**src/rtl/core_pkg.sv**
```systemverilog
// Shared core definitions: opcode constants, scoreboard slot type, flush FSM states
// and opcode classification helpers used by the hazard controller.
package core_pkg;

    localparam logic [6:0] LOAD   = 7'b0000011;
    localparam logic [6:0] OP_IMM = 7'b0010011;
    localparam logic [6:0] OP     = 7'b0110011;
    localparam logic [6:0] LUI    = 7'b0110111;
    localparam logic [6:0] AUIPC  = 7'b0010111;
    localparam logic [6:0] JAL    = 7'b1101111;
    localparam logic [6:0] JALR   = 7'b1100111;
    localparam logic [6:0] STORE  = 7'b0100011;
    localparam logic [6:0] BRANCH = 7'b1100011;

    typedef struct packed {
        logic       valid;
        logic [4:0] rd;
        logic       wr;
        logic       is_load;
    } sb_slot_t;

    typedef enum logic {StRun, StFlush} flush_state_t;

    function automatic logic opc_writes_rd(input logic [6:0] opc);
        case (opc)
            LOAD, OP_IMM, OP, LUI, AUIPC, JAL, JALR: return 1'b1;
            default:                                 return 1'b0;
        endcase
    endfunction

    function automatic logic opc_uses_rs1(input logic [6:0] opc);
        case (opc)
            LUI, AUIPC, JAL: return 1'b0;
            default:         return 1'b1;
        endcase
    endfunction

    function automatic logic opc_uses_rs2(input logic [6:0] opc);
        case (opc)
            OP, STORE, BRANCH: return 1'b1;
            default:           return 1'b0;
        endcase
    endfunction

endpackage

```
**src/rtl/fwd_cmp.sv**
```systemverilog
// Forwarding comparator for one source register: picks the MEM-bound or WB-bound
// producer, with the MEM-bound (younger) producer taking priority.
module fwd_cmp
    import core_pkg::*;
(
    input  logic [4:0] rs,
    input  sb_slot_t   mem_slot,
    input  sb_slot_t   wb_slot,
    output logic       fwd_mem,
    output logic       fwd_wb
);

    logic mem_hit;
    logic wb_hit;
    logic unused_load_bits;

    assign mem_hit = mem_slot.valid && mem_slot.wr && (mem_slot.rd == rs);
    assign wb_hit  = wb_slot.valid && wb_slot.wr && (wb_slot.rd == rs);

    assign fwd_mem = mem_hit;
    assign fwd_wb  = wb_hit && !mem_hit;

    assign unused_load_bits = mem_slot.is_load ^ wb_slot.is_load;

endmodule

```
**src/rtl/hazard_ctrl.sv**
```systemverilog
// Execute-stage hazard controller: EX/MEM/WB shadow scoreboard, registered forward
// selects, load-use stall and post-branch flush. HAZARD_PERF_EN adds stall/flush counters.
module hazard_ctrl
    import core_pkg::*;
#(
    parameter int unsigned FLUSH_CYCLES = 2
) (
    input  logic        clk,
    input  logic        rst_n,
    input  logic        dec_valid,
    input  logic [6:0]  dec_opcode,
    input  logic [4:0]  dec_rs1,
    input  logic [4:0]  dec_rs2,
    input  logic [4:0]  dec_rd,
    input  logic        branch_taken,
    output logic        forward_mem_ex_rs1,
    output logic        forward_mem_ex_rs2,
    output logic        forward_wb_ex_rs1,
    output logic        forward_wb_ex_rs2,
    output logic        stall,
`ifdef HAZARD_PERF_EN
    output logic [31:0] stall_cnt,
    output logic [31:0] flush_cnt,
`endif
    output logic        flush
);

    localparam logic [2:0] FlushLoad = 3'(FLUSH_CYCLES - 1);

    sb_slot_t     ex_q, mem_q, wb_q, ex_d;
    flush_state_t state_q;
    logic [2:0]   cnt_q;
    logic         rs1_used, rs2_used;
    logic         load_use, flush_req;
    logic         rs1_mem, rs1_wb, rs2_mem, rs2_wb;
    logic         unused_wb;

    assign rs1_used = opc_uses_rs1(dec_opcode);
    assign rs2_used = opc_uses_rs2(dec_opcode);

    assign load_use = dec_valid && ex_q.valid && ex_q.is_load && ex_q.wr &&
                      ((rs1_used && (ex_q.rd == dec_rs1)) ||
                       (rs2_used && (ex_q.rd == dec_rs2)));

    // branch_taken is only honoured in RUN; in FLUSH it comes from a squashed bubble
    assign flush_req = (state_q == StFlush) || branch_taken;
    assign flush     = rst_n && flush_req;
    assign stall     = rst_n && load_use && !flush_req;

    always_comb begin
        ex_d = '0;
        if (dec_valid && !stall && !flush) begin
            ex_d.valid   = 1'b1;
            ex_d.rd      = dec_rd;
            ex_d.wr      = opc_writes_rd(dec_opcode) && (dec_rd != 5'd0);
            ex_d.is_load = (dec_opcode == LOAD);
        end
    end

    always_ff @(posedge clk or negedge rst_n) begin
        if (!rst_n) begin
            ex_q  <= '0;
            mem_q <= '0;
            wb_q  <= '0;
        end else begin
            ex_q  <= ex_d;
            mem_q <= ex_q;
            wb_q  <= mem_q;
        end
    end

    // Current EX is about to become MEM and current MEM is about to become WB.
    fwd_cmp u_fwd_rs1 (
        .rs       (dec_rs1),
        .mem_slot (ex_q),
        .wb_slot  (mem_q),
        .fwd_mem  (rs1_mem),
        .fwd_wb   (rs1_wb)
    );

    fwd_cmp u_fwd_rs2 (
        .rs       (dec_rs2),
        .mem_slot (ex_q),
        .wb_slot  (mem_q),
        .fwd_mem  (rs2_mem),
        .fwd_wb   (rs2_wb)
    );

    always_ff @(posedge clk or negedge rst_n) begin
        if (!rst_n) begin
            forward_mem_ex_rs1 <= 1'b0;
            forward_mem_ex_rs2 <= 1'b0;
            forward_wb_ex_rs1  <= 1'b0;
            forward_wb_ex_rs2  <= 1'b0;
        end else begin
            forward_mem_ex_rs1 <= ex_d.valid && rs1_mem;
            forward_mem_ex_rs2 <= ex_d.valid && rs2_mem;
            forward_wb_ex_rs1  <= ex_d.valid && rs1_wb;
            forward_wb_ex_rs2  <= ex_d.valid && rs2_wb;
        end
    end

    // FLUSH is left as the counter reaches 0, so flush spans FLUSH_CYCLES cycles
    // counting the branch_taken cycle itself.
    always_ff @(posedge clk or negedge rst_n) begin
        if (!rst_n) begin
            state_q <= StRun;
            cnt_q   <= 3'd0;
        end else begin
            unique case (state_q)
                StRun: begin
                    if (branch_taken) begin
                        cnt_q <= FlushLoad;
                        if (FlushLoad != 3'd0) state_q <= StFlush;
                    end
                end
                StFlush: begin
                    cnt_q <= cnt_q - 3'd1;
                    if (cnt_q <= 3'd1) state_q <= StRun;
                end
            endcase
        end
    end

    assign unused_wb = ^wb_q;

`ifdef HAZARD_PERF_EN
    always_ff @(posedge clk or negedge rst_n) begin
        if (!rst_n) begin
            stall_cnt <= 32'd0;
            flush_cnt <= 32'd0;
        end else begin
            if (stall && (stall_cnt != 32'hFFFF_FFFF)) stall_cnt <= stall_cnt + 32'd1;
            if (flush && (flush_cnt != 32'hFFFF_FFFF)) flush_cnt <= flush_cnt + 32'd1;
        end
    end
`endif

endmodule

```
**config.mk**
```make
export PLATFORM = ihp-sg13g2
export DESIGN_NAME = hazard_ctrl
export DESIGN_NICKNAME = d
export VERILOG_FILES = /design/src/rtl/core_pkg.sv /design/src/rtl/fwd_cmp.sv /design/src/rtl/hazard_ctrl.sv
export SDC_FILE = /design/constraint.sdc
export NUM_CORES = 1
export LEC_CHECK = 0
export ABC_AREA = 0
export BUFFER_PORTS_ARGS = -buffer_cell sg13g2_buf_2
export CORE_MARGIN = 35
export CORE_UTILIZATION = 40
export CTS_BUF_LIST = sg13g2_buf_8
export DETAILED_ROUTE_END_ITERATION = 12
export MAX_ROUTING_LAYER = Metal4
export PLACE_DENSITY = 0.72
export SLEW_MARGIN = 30
export SYNTH_ARGS = -nofsm -noshare
export SYNTH_HDL_FRONTEND = slang
export SYNTH_HIERARCHICAL = 1
export SYNTH_SLANG_ARGS = --single-unit
```
**constraint.sdc**
```tcl
create_clock -name clk -period 1.7 [get_ports clk]
set_clock_uncertainty 0.2 [all_clocks]
set_input_delay 0.34 -clock clk [delete_from_list [all_inputs] [get_ports clk]]
set_output_delay 0.34 -clock clk [all_outputs]
set_load 0.05 [all_outputs]
```
**ihp-sg13g2_excerpts/config.mk**
```make
# Excerpt of ihp-sg13g2/config.mk
# The design's config.mk overrides what is set with ?=.
export DONT_USE_CELLS += \
sg13g2_lgcp_1 \
sg13g2_sighold \
sg13g2_slgcp_1 \
sg13g2_dfrbp_2
export IO_PLACER_V ?= Metal2
export IO_PLACER_H ?= Metal3
export CORE_MARGIN ?= 17.5
export PLACE_DENSITY ?= 0.65
export MIN_ROUTING_LAYER    ?= Metal2
export MAX_ROUTING_LAYER    ?= Metal5
```
**ihp-sg13g2_excerpts/tech.lef**
```lef
# Excerpt of ihp-sg13g2/lef/sg13g2_tech.lef
LAYER Metal2
  TYPE ROUTING ;
  DIRECTION VERTICAL ;
  PITCH 0.48 ;
  WIDTH 0.20 ;
END Metal2
LAYER Metal3
  TYPE ROUTING ;
  DIRECTION HORIZONTAL ;
  PITCH 0.42 ;
  WIDTH 0.20 ;
END Metal3
LAYER Metal4
  TYPE ROUTING ;
  DIRECTION VERTICAL ;
  PITCH 0.48 ;
  WIDTH 0.20 ;
END Metal4
LAYER Metal5
  TYPE ROUTING ;
  DIRECTION HORIZONTAL ;
  PITCH 0.42 ;
  WIDTH 0.20 ;
END Metal5
# Excerpt of ihp-sg13g2/lef/sg13g2_stdcell.lef
SITE CoreSite
  CLASS CORE ;
  SIZE 0.48 BY 3.78 ;
END CoreSite
```
**ihp-sg13g2_excerpts/setRC.tcl**
```tcl
# Excerpt of ihp-sg13g2/setRC.tcl
# Resistance in kohm and capacitance in pF, per um of wire. Final timing uses extracted values instead.
set_layer_rc -layer Metal2 -resistance 2.53519E-03 -capacitance 1.69121E-04
set_layer_rc -layer Metal3 -resistance 1.54329E-03 -capacitance 1.82832E-04
set_layer_rc -layer Metal4 -resistance 6.31424E-04 -capacitance 1.66454E-04
set_layer_rc -layer Metal5 -resistance 6.84051E-04 -capacitance 8.57431E-05
set_wire_rc -signal -resistance 2.07259E-03 -capacitance 1.73072E-04
set_wire_rc -clock -resistance 2.48603E-03 -capacitance 1.44812E-04
```
**ihp-sg13g2_excerpts/cells.lib**
```liberty
/* Excerpt of the cell library that the flow read, with its values unchanged. Cells: for some kinds
   of gate, the type with the most total area after synthesis of the first run. It also covers part
   of the worst setup path after synthesis of the first run. Some of that path's arcs have their
   delay table, with only the index points near the path's slews and loads. Everything else is left
   out. */
/* ihp-sg13g2/lib/sg13g2_stdcell_typ_1p20V_25C.lib */
library (sg13g2_stdcell_typ_1p20V_25C) {
  delay_model : table_lookup;
  capacitive_load_unit (1,pf);
  leakage_power_unit : "1pW";
  time_unit : "1ns";
  voltage_unit : "1V";
  nom_temperature : 25;
  nom_voltage : 1.2;
  operating_conditions (sg13g2_stdcell_typ_1p20V_25C) {
    process : 1;
    temperature : 25;
    voltage : 1.2;
  }
  lu_table_template (TIMING_DELAY_7x7ds1) {
    variable_1 : input_net_transition;
    variable_2 : total_output_net_capacitance;
  }
  cell (sg13g2_and2_1) {
    area : 9.072;
    cell_leakage_power : 137.61;
    pin (X) {
      direction : "output";
      function : "(A*B)";
    }
    pin (A) {
      direction : "input";
      capacitance : 0.00254256;
    }
    pin (B) {
      direction : "input";
      capacitance : 0.00253612;
    }
  }
  cell (sg13g2_dfrbpq_1) {
    area : 48.9888;
    cell_leakage_power : 510.516;
    pin (Q) {
      direction : "output";
      function : "IQ";
    }
    pin (CLK) {
      direction : "input";
      capacitance : 0.00276968;
    }
    pin (D) {
      direction : "input";
      capacitance : 0.00141962;
    }
    pin (RESET_B) {
      direction : "input";
      capacitance : 0.00508666;
    }
    ff (IQ,IQN) {
      clear : "RESET_B'";
      clocked_on : "CLK";
      next_state : "D";
    }
  }
  cell (sg13g2_nand2_1) {
    area : 7.2576;
    pin (Y) {
      direction : "output";
      function : "!(A*B)";
      timing () {
        related_pin : "B";
        timing_sense : negative_unate;
        timing_type : combinational;
        cell_rise (TIMING_DELAY_7x7ds1) {
          index_1 ("0.0186, 0.0966, 0.174");
          index_2 ("0.0234, 0.039, 0.0648");
          values ( \
            "0.090237, 0.133536, 0.204924", \
            "0.133473, 0.178013, 0.249646", \
            "0.1681, 0.217453, 0.29175" \
          );
        }
      }
    }
    pin (A) {
      direction : "input";
      capacitance : 0.00288593;
    }
    pin (B) {
      direction : "input";
      capacitance : 0.00297812;
    }
  }
  cell (sg13g2_nand3_1) {
    area : 9.072;
    cell_leakage_power : 87.1848;
    pin (Y) {
      direction : "output";
      function : "!(A*B*C)";
      timing () {
        related_pin : "B";
        timing_sense : negative_unate;
        timing_type : combinational;
        cell_fall (TIMING_DELAY_7x7ds1) {
          index_1 ("0.0186, 0.0966");
          index_2 ("0.001, 0.0234");
          values ( \
            "0.0533148, 0.188643", \
            "0.0793009, 0.223065" \
          );
        }
      }
      timing () {
        related_pin : "C";
        timing_sense : negative_unate;
        timing_type : combinational;
        cell_fall (TIMING_DELAY_7x7ds1) {
          index_1 ("0.0186, 0.0966, 0.174");
          index_2 ("0.001, 0.0234");
          values ( \
            "0.0571511, 0.192513", \
            "0.0828929, 0.223763", \
            "0.099889, 0.250183" \
          );
        }
      }
    }
    pin (A) {
      direction : "input";
      capacitance : 0.00287977;
    }
    pin (B) {
      direction : "input";
      capacitance : 0.00300949;
    }
    pin (C) {
      direction : "input";
      capacitance : 0.00297917;
    }
  }
  cell (sg13g2_nor2_2) {
    area : 10.8864;
    pin (Y) {
      direction : "output";
      function : "!(A+B)";
      timing () {
        related_pin : "B";
        timing_sense : negative_unate;
        timing_type : combinational;
        cell_rise (TIMING_DELAY_7x7ds1) {
          index_1 ("0.0186, 0.0966, 0.174");
          index_2 ("0.001, 0.0234, 0.039");
          values ( \
            "0.0310609, 0.0993172, 0.144975", \
            "0.0515849, 0.133242, 0.179925", \
            "0.062146, 0.161613, 0.212425" \
          );
        }
      }
    }
    pin (A) {
      direction : "input";
      capacitance : 0.00580332;
    }
    pin (B) {
      direction : "input";
      capacitance : 0.00560432;
    }
  }
  cell (sg13g2_nor3_1) {
    area : 9.072;
    pin (Y) {
      direction : "output";
      function : "!(A+B+C)";
      timing () {
        related_pin : "A";
        timing_sense : negative_unate;
        timing_type : combinational;
        cell_rise (TIMING_DELAY_7x7ds1) {
          index_1 ("0.0186, 0.0966, 0.174");
          index_2 ("0.001, 0.0234");
          values ( \
            "0.0767666, 0.275602", \
            "0.10234, 0.302984", \
            "0.117871, 0.324683" \
          );
        }
      }
    }
    pin (A) {
      direction : "input";
      capacitance : 0.00301098;
    }
    pin (B) {
      direction : "input";
      capacitance : 0.00302226;
    }
    pin (C) {
      direction : "input";
      capacitance : 0.00289876;
    }
  }
  cell (sg13g2_nor4_1) {
    area : 10.8864;
    cell_leakage_power : 99.7618;
    pin (Y) {
      direction : "output";
      function : "!(A+B+C+D)";
    }
    pin (A) {
      direction : "input";
      capacitance : 0.00298675;
    }
    pin (B) {
      direction : "input";
      capacitance : 0.003003;
    }
    pin (C) {
      direction : "input";
      capacitance : 0.00297233;
    }
    pin (D) {
      direction : "input";
      capacitance : 0.00283259;
    }
  }
  cell (sg13g2_xnor2_1) {
    area : 14.5152;
    cell_leakage_power : 194.767;
    pin (Y) {
      direction : "output";
      function : "!(A^B)";
    }
    pin (A) {
      direction : "input";
      capacitance : 0.00562179;
    }
    pin (B) {
      direction : "input";
      capacitance : 0.00508831;
    }
  }
}
```
Cells and area after synthesis of the first run, for the excerpt's cell types
Instances and area
  dfrbpq_1: count 24, area 1175.7 um^2
  xnor2_1: count 18, area 261.3 um^2
  and2_1: count 11, area 99.8 um^2
  nand3_1: count 8, area 72.6 um^2
  nor4_1: count 6, area 65.3 um^2
  nor3_1: count 6, area 54.4 um^2
  nand2_1: count 4, area 29.0 um^2
  nor2_2: count 1, area 10.9 um^2
  other types (16): count 46, area 522.5 um^2
  total: count 124, area 2291.5 um^2

Slew, load and delay along the worst setup path after synthesis of the first run
Ideal clock, no wire load.
Start of the path
  kind: input-to-output
  arrival at the input port: 0.3400 ns
Arc by arc
  nor2_2: timing arc B -> Y, edge in and out fall -> rise, slew at the input 0.0000 ns, load 0.0185 pF, cell delay 0.0769 ns
  nand3_1: timing arc C -> Y, edge in and out rise -> fall, slew at the input 0.0962 ns, load 0.0061 pF, cell delay 0.1150 ns
  nor3_1: timing arc A -> Y, edge in and out fall -> rise, slew at the input 0.0788 ns, load 0.0031 pF, cell delay 0.1154 ns
  nand3_1: timing arc B -> Y, edge in and out rise -> fall, slew at the input 0.0876 ns, load 0.0029 pF, cell delay 0.0882 ns
  nand2_1: timing arc B -> Y, edge in and out fall -> rise, slew at the input 0.0562 ns, load 0.0500 pF, cell delay 0.1854 ns
At the end point
  arrival: 0.9209 ns
  data required time: 1.1600 ns
  path slack: 0.2391 ns

==> results of run 1 <==
## per-layer routing
layer,GRT usage,vias up
Metal2,0.0695,459
Metal3,0.0499,21
Metal5,-,-
Metal1,-,529
Metal4,0,0
## critical path, delay by kind of cell
| family | cells | cell delay (ns) |
|---|---|---|
| buffers and inverters | 2 | 0.23 |
| and+or+nand+nor | 4 | 0.43 |
| xor gates and xnor gates | 1 | 0.10 |
## timing repair
item	in CTS	in global routing
hold endpoints to repair	0	0
hold buffers	0	0
setup endpoints to repair	0	1
gates resized for setup	0	1
## placed cells by master, fill, tap and decap left out, types with 5 or more instances in the layout
cell / count
and2_1: 11
buf_1: 7
buf_2: 31
buf_8: 5
dfrbpq_1: 22
inv_1: 5
nand3_1: 8
nand4_1: 5
nor2_1: 6
nor3_1: 6
nor4_1: 6
xnor2_1: 18
xor2_1: 14
## where the power goes
part           switching, mW  internal, mW
Clock                  0.122         0.218
Combinational         0.0966        0.0949
Sequential            0.0480         0.826
## sequential cells by signal, summed over array words and instances (netlist names)
name                flops
cnt_q                   3
ex_q                    8
forward_mem_ex_rs1      1
forward_mem_ex_rs2      1
forward_wb_ex_rs1       1
forward_wb_ex_rs2       1
mem_q                   7
state_q                 1
## worst max-delay path by stage
stage / endpoint / from / cells after the start
finish: stall / dec_rs1[1] / 7
global route: stall / ex_q[3] / 6
CTS: stall / ex_q[2] / 6
detailed placement: stall / dec_rs1[1] / 7
global placement: stall / dec_rs1[1] / 7
floorplan: stall / branch_taken / 5
## metrics by stage
step,std cells,setup WS (ns),power [mW],utilization,cell area [µm²]
after floorplan,123,0.239,0.992,-,2240
after global placement,160,0.100,1.06,0.479,2560
after CTS,166,0.0507,1.42,0.502,2680
final,166,0.0682,1.41,0.503,2690
after detailed placement,160,0.0695,1.07,0.479,2560
after global routing,166,0.00628,1.45,0.503,2690
## final cells by class
class                   count  area (µm²)
multi-input cells          94        1070
inverters                   5        32.7
flip-flops and latches     23        1130
clock inverters             1        5.44
repair buffers             38         332
fillers                   316        2660
clock buffers               5         118
==> results.toml, run 1 <==
[grt]
grt_max_degree = 9
antenna_found_initial = 0
grt_pass1_vias = 1017
grt_pass1_wl_um = 6830
track_usage = 0.0406
overflow = 0

[drt]
route.detailed.drc = 0
drt_pre_antenna_iters = 4
wl_metal3_um = 2120
drt_iter0_drc = 44
vias = 1009
wire_per_inst_um = 27.9
top_layer_used = "Metal4"
wl_metal2_um = 2400
dr_wl_metal4_um = 97
ant_nets = 0
vias_per_cell = 6.08
wl_um = 4620

[clocking]
htreeDepth = 2
post_cts.repair.setup_buffers = 0
cts_made_buffers = 5
cts_root_buf = "buf_8"
cts.clk_slew.worst_paths_ns = 0.03
clock_latency_ns = 0.14
clock_tree.buffer_depth = 2
cts_tree = "built"
cts_sinks = 23

[place]
port_buffers = 31
hpwlAfterDp_um = 3970
gp_congestion = 0.641

[run]
maxCapViolations = 0

[die]
core_area_um2 = 5340
fp.dieH_um = 145
ios = 32
start_util = 0.420
dieWidth_um = 145
taps = 0
fp-row-count = 19
die_area_um2 = 21000

[setup_path]
critPathLaunchType = "primary input"
endpoint_kind = "output pin"
worstPathArrival_ns = 1.09
worstSetupPathType = "in -> out"
required_ns = 1.16
cpMaxStageDelayCell = "nand3_1"
r2r-end = "ex_q[2]"
r2r_slack_ns = 0.30
reg2regPathDepth = 6
r2r-start = "ex_q[3]"
slowest_delay_ns = 0.15
path_cells = "buf_2 > xnor2_1 > nand3_1 > nor3_1 > nand3_1 > nand2_1 > buf_2"
cp_max_fo = 3

[sta]
finalSetupTns_ns = 0
min_period_over_period = 0.960
final-setup-viol-count = 0
fin_hold_ws_ns = 0.0542
drv_fanout = 0
slew_violations = 0
period_needed_ns = 1.63
clock.fmax_mhz = 613
rsz0062_at_grt = "false"
worst_pin_slew_ns = 0.208
maxSlewHeadroom = 0.917
hold_viol = 0

[final_layout]
synthToLayoutAreaGrowth_pct = 19.7
drive_gt1_frac = 0.241
antennaDiodeCount = 0
finalNetCount = 193

[worst_hold_path]
hold_start = "ex_q[1]"
worstHoldEndpoint = "mem_q[1]"
hold_class = "reg -> reg"
min_path_cells = 0

[synth]
avgSynthCellArea_um2 = 18.2
synth_fp_nets = 149
syn_area_um2 = 2240
syn_inst = 123
yosys_warnings = 5

[power]
cellLeakagePower_nw = 178
peakVddDrop_mv = 4.93
p_per_area_nw_per_um2 = 523

[run_status]
status = "completed"
No activity file was read; power rests on OpenSTA's default activity.
==> run 2, diff against run 1 <==
--- a/config.mk
+++ b/config.mk
@@ -12,7 +12,6 @@
 export CTS_BUF_LIST = sg13g2_buf_8
 export DETAILED_ROUTE_END_ITERATION = 12
 export MAX_ROUTING_LAYER = Metal4
-export PLACE_DENSITY = 0.72
 export SLEW_MARGIN = 30
 export SYNTH_ARGS = -nofsm -noshare
 export SYNTH_HDL_FRONTEND = slang
==> results.toml, run 2 (synthesized netlist as in run 1, its figures left out) <==
[run_status]
status = "completed"

[grt]
overflow = 0
grt_max_degree = 9
grt_pass1_wl_um = 7150
grt_pass1_vias = 1075
use_metal4 = 0
metal2_usage = 0.0724
antenna_found_initial = 0
track_usage = 0.0422
top_usage_layer = "Metal2"
grtUsagemetal3 = 0.0517

[clocking]
cts_tree = "built"
htreeDepth = 2
cts_root_buf = "buf_8"
cts_made_buffers = 5
clock_tree.buffer_depth = 2
cts_sinks = 23
clock_latency_ns = 0.14
cts.clk_slew.worst_paths_ns = 0.03

[final_layout]
final_cell_count_no_fill = 167
largest-register = "ex_q"
finalNetCount = 194
largest_register_ffs = 8
antennaDiodeCount = 0
layout_commonest_cell = "buf_2"
final_cell_mix = "30 x buf_2, 21 x dfrbpq_1, 18 x xnor2_1"
synthToLayoutAreaGrowth_pct = 20.4
design_area_um2 = 2700
drive_gt1_frac = 0.246
top_regs = "ex_q: 8 flops, mem_q: 7 flops, cnt_q: 3 flops"

[power]
power.net_switching_mw = 0.275
p_int_mw = 1.14
cellLeakagePower_nw = 178
finalPower_mw = 1.42
peakVddDrop_mv = 3.97
comb_power_share = 0.135
swShare = 0.194
seqPwrFrac = 0.619
p_per_area_nw_per_um2 = 524
pwr-share-clk = 0.245

[place]
placed_cells = 160
hpwlAfterDp_um = 3850
placed_cell_area_um2 = 2560
gp_congestion = 0.631
port_buffers = 31

[die]
fp.dieH_um = 145
dieWidth_um = 145
core_area_um2 = 5340
start_util = 0.420
taps = 0
die_area_um2 = 21000
fp-row-count = 19
ios = 32

[sta]
rsz0062_at_grt = "false"
drv_fanout = 0
hold_viol = 0
final-setup-viol-count = 0
period_needed_ns = 1.60
fin_hold_ws_ns = 0.0526
maxSlewHeadroom = 0.907
min_period_over_period = 0.943
worst_pin_slew_ns = 0.234
finalSetupTns_ns = 0
clock.fmax_mhz = 624
slew_violations = 0

[run]
maxCapViolations = 0

[drt]
vias = 976
drt_pre_antenna_iters = 4
route.detailed.drc = 0
drt_iter0_drc = 28
wire_per_inst_um = 27.6
wl_um = 4600
ant_nets = 0
vias_per_cell = 5.84

[setup_path]
path_cells = "buf_2 > xnor2_1 > nand3_1 > nor3_1 > nand3_1 > nand2_1 > buf_4"
cpMostUsedCell = "nand3_1"
critPathLaunch = "dec_rs1[1]"
r2r-end = "ex_q[6]"
required_ns = 1.16
reg2regPathDepth = 7
slowest_delay_ns = 0.14
r2r-start = "ex_q[3]"
cp_max_fo = 3
worstPathArrival_ns = 1.06
cpMaxStageDelayCell = "nand3_1"
critPathBufInv = 2
r2r_slack_ns = 0.24
critPathLaunchType = "primary input"
path_depth = 7
endpoint_kind = "output pin"
worstSetupPathType = "in -> out"
crit_end = "stall"
path_delay_family = "simple AND/OR/NAND/NOR gates"

[worst_hold_path]
hold_class = "reg -> reg"
[run 2: changes by cell type in the layout (fill, tap and decap cells not counted), sizes merged]
cell | before | now
buf | 43 | 44
[run 2: layer usage]
metal   part of all wire  routed length (µm)
Metal4             0.012                  56
Metal3              0.46                2100
Metal2              0.53                2450
Metal5                 0                   0
[run 2: how the worst min path moves through the flow]
stage	startpoint	end	cells past startpoint
floorplan	ex_q[1]	mem_q[1]	0
finish	ex_q[1]	mem_q[1]	0
global route	ex_q[1]	mem_q[1]	0
CTS	ex_q[7]	mem_q[7]	0
global placement	ex_q[7]	mem_q[7]	0
detailed placement	ex_q[1]	mem_q[1]	0
[run 2: power by group through the flow]
stage | Combinational (mW) | Sequential (mW) | Clock (mW)
4_1_cts | 0.191 | 0.874 | 0.358
3_5_place_dp | 0.190 | 0.879 | 0
2_1_floorplan | 0.124 | 0.868 | 0
5_1_grt | 0.216 | 0.883 | 0.376
3_3_place_gp | 0.182 | 0.876 | 0
6_report | 0.192 | 0.876 | 0.347
[run 2: worst reg2reg max path, delay by kind of cell, from the launching register on]
kind / cells / stage delay [ns]
xor+xnor: 1 / 0.12
simple gates: 3 / 0.38
compound gates: 1 / 0.14
buf+inv: 2 / 0.26
flops: 1 / 0.24
[run 2: timing repair]
| action | CTS | global route |
|---|---|---|
| setup buffers | 0 | 1 |
| hold buffers | 0 | 0 |
| setup endpoints to repair | 0 | 1 |
| resized for setup | 0 | 3 |
[run 2: final cells by class]
cell class | instances | area [µm²]
fillers | 312 | 2640
flip-flops and latches | 23 | 1130
multi-input cells | 94 | 1070
repair buffers | 39 | 345
clock buffers | 5 | 118
inverters | 5 | 32.7
clock inverters | 1 | 5.44
[run 2: through the flow]
stage                     setup WS [ns]   util
after detailed placement         0.0734  0.479
after global routing            0.00975  0.505
final                            0.0975  0.505
after global placement            0.102  0.479
after CTS                        0.0474  0.502
after floorplan                   0.239      -
==> run 3, diff against run 2 <==
--- a/config.mk
+++ b/config.mk
@@ -8,10 +8,11 @@
 export ABC_AREA = 0
 export BUFFER_PORTS_ARGS = -buffer_cell sg13g2_buf_2
 export CORE_MARGIN = 35
-export CORE_UTILIZATION = 40
+export CORE_UTILIZATION = 50
 export CTS_BUF_LIST = sg13g2_buf_8
 export DETAILED_ROUTE_END_ITERATION = 12
 export MAX_ROUTING_LAYER = Metal4
+export PLACE_DENSITY_LB_ADDON = 0.1
 export SLEW_MARGIN = 30
 export SYNTH_ARGS = -nofsm -noshare
 export SYNTH_HDL_FRONTEND = slang
==> results.toml, run 3 (synthesized netlist as in run 1, its figures left out) <==
[drt]
wl_metal3_um = 2070
vias = 989
drt_pre_antenna_iters = 4
drt_iter0_drc = 24
ant_nets = 0
wl_metal2_um = 2230
dr_wl_metal4_um = 172
route.detailed.drc = 0
vias_per_cell = 5.99
wire_per_inst_um = 27.1
wl_um = 4480

[worst_hold_path]
min_path_cells = 0
worstHoldEndpoint = "mem_q[1]"
hold_start = "ex_q[1]"
hold_class = "reg -> reg"

[grt]
grt_max_degree = 9
overflow = 0
grt_pass1_wl_um = 7010
grt_pass1_vias = 1046
antenna_found_initial = 0
track_usage = 0.0454

[place]
gp_congestion = 0.673
hpwlAfterDp_um = 3780
placed_cells = 159
port_buffers = 31

[clocking]
cts_tree = "built"
cts_resized = 0
clock_tree.buffer_depth = 2
cts_made_buffers = 5
cts_sinks = 23
cts_root_buf = "buf_8"
clock_latency_ns = 0.14
hold_buffers = 0
htreeDepth = 2
post_cts.repair.setup_buffers = 0
cts.clk_slew.worst_paths_ns = 0.03

[die]
die_area_um2 = 18800
taps = 0
start_util = 0.556
ios = 32
core_area_um2 = 4040
fp.dieH_um = 137
dieWidth_um = 137
fp-row-count = 16

[setup_path]
cpMostUsedCell = "nand3_1"
path_cells = "xnor2_1 > nand3_1 > nor3_1 > nand3_1 > nand2_1 > buf_2"
endpoint_kind = "output pin"
r2r_slack_ns = 0.30
cp_max_fo = 5
critPathLaunch = "ex_q[3]"
worstPathArrival_ns = 1.07
slowest_delay_ns = 0.26
r2r-end = "ex_q[4]"
worstSetupPathType = "reg -> out"
reg2regPathDepth = 6
r2r-start = "ex_q[3]"
cpMaxStageDelayCell = "dfrbpq_1"
critPathLaunchType = "register"
required_ns = 1.16

[power]
cellLeakagePower_nw = 99.6
peakVddDrop_mv = 9.20
p_per_area_nw_per_um2 = 527

[final_layout]
layout_commonest_cell = "buf_2"
fillCellCount = 201
finalNetCount = 192
top_regs = "ex_q: 8 flops, mem_q: 7 flops, cnt_q: 3 flops"
synthToLayoutAreaGrowth_pct = 19.3
drive_gt1_frac = 0.236
antennaDiodeCount = 0
final_cell_count_no_fill = 165
largest_register_ffs = 8
final_cell_mix = "31 x buf_2, 23 x dfrbpq_1, 18 x xnor2_1"
largest-register = "ex_q"

[sta]
hold_viol = 0
fin_hold_ws_ns = 0.0580
min_period_over_period = 0.947
slew_violations = 0
worst_pin_slew_ns = 0.219
final-setup-viol-count = 0
maxSlewHeadroom = 0.913
period_needed_ns = 1.61
rsz0062_at_grt = "false"
finalSetupTns_ns = 0
clock.fmax_mhz = 621
drv_fanout = 0

[run]
maxCapViolations = 0

[run_status]
status = "completed"
## run 3: worst max-delay path by stage
stage,endpoint,slack (ns)
floorplan,stall,0.24
global placement,stall,0.11
detailed placement,stall,0.10
CTS,stall,0.08
global route,stall,0.0002
finish,stall,0.09
## run 3: where the power goes
part | switching [mW] | internal [mW]
registers | 0.0491 | 0.825
logic | 0.0943 | 0.0945
clock network | 0.129 | 0.218
## run 3: worst max-delay path, delay by kind of cell (launching register included)
family	cells	cell delay, ns
flops	1	0.26
xor+xnor	1	0.13
buf+inv	1	0.15
simple gates	4	0.40
## run 3: through the flow
step	area [µm²]	util	setup slack, ns	total power [mW]
after detailed placement	2550	0.633	0.101	1.07
after global routing	2680	0.663	0.000221	1.47
after CTS	2680	0.663	0.0807	1.42
final	2680	0.663	0.0906	1.41
after global placement	2550	0.633	0.106	1.06
after floorplan	2240	-	0.239	0.992
## run 3: final cells by class
type,instances,area [µm²],area share
multi-input combinational,94,1070,0.399
sequential,23,1130,0.421
clock buffer,5,118,0.0441
timing repair buffer,37,325,0.121
clock inverter,1,5.44,0.00203
inverter,5,32.7,0.0122
## run 3: layer usage
layer / share of wire / GRT usage / up-vias
Metal5: 0 / - / -
Metal4: 0.038 / 0 / 0
Metal3: 0.46 / 0.0570 / 35
Metal2: 0.50 / 0.0762 / 423
Metal1: - / - / 531
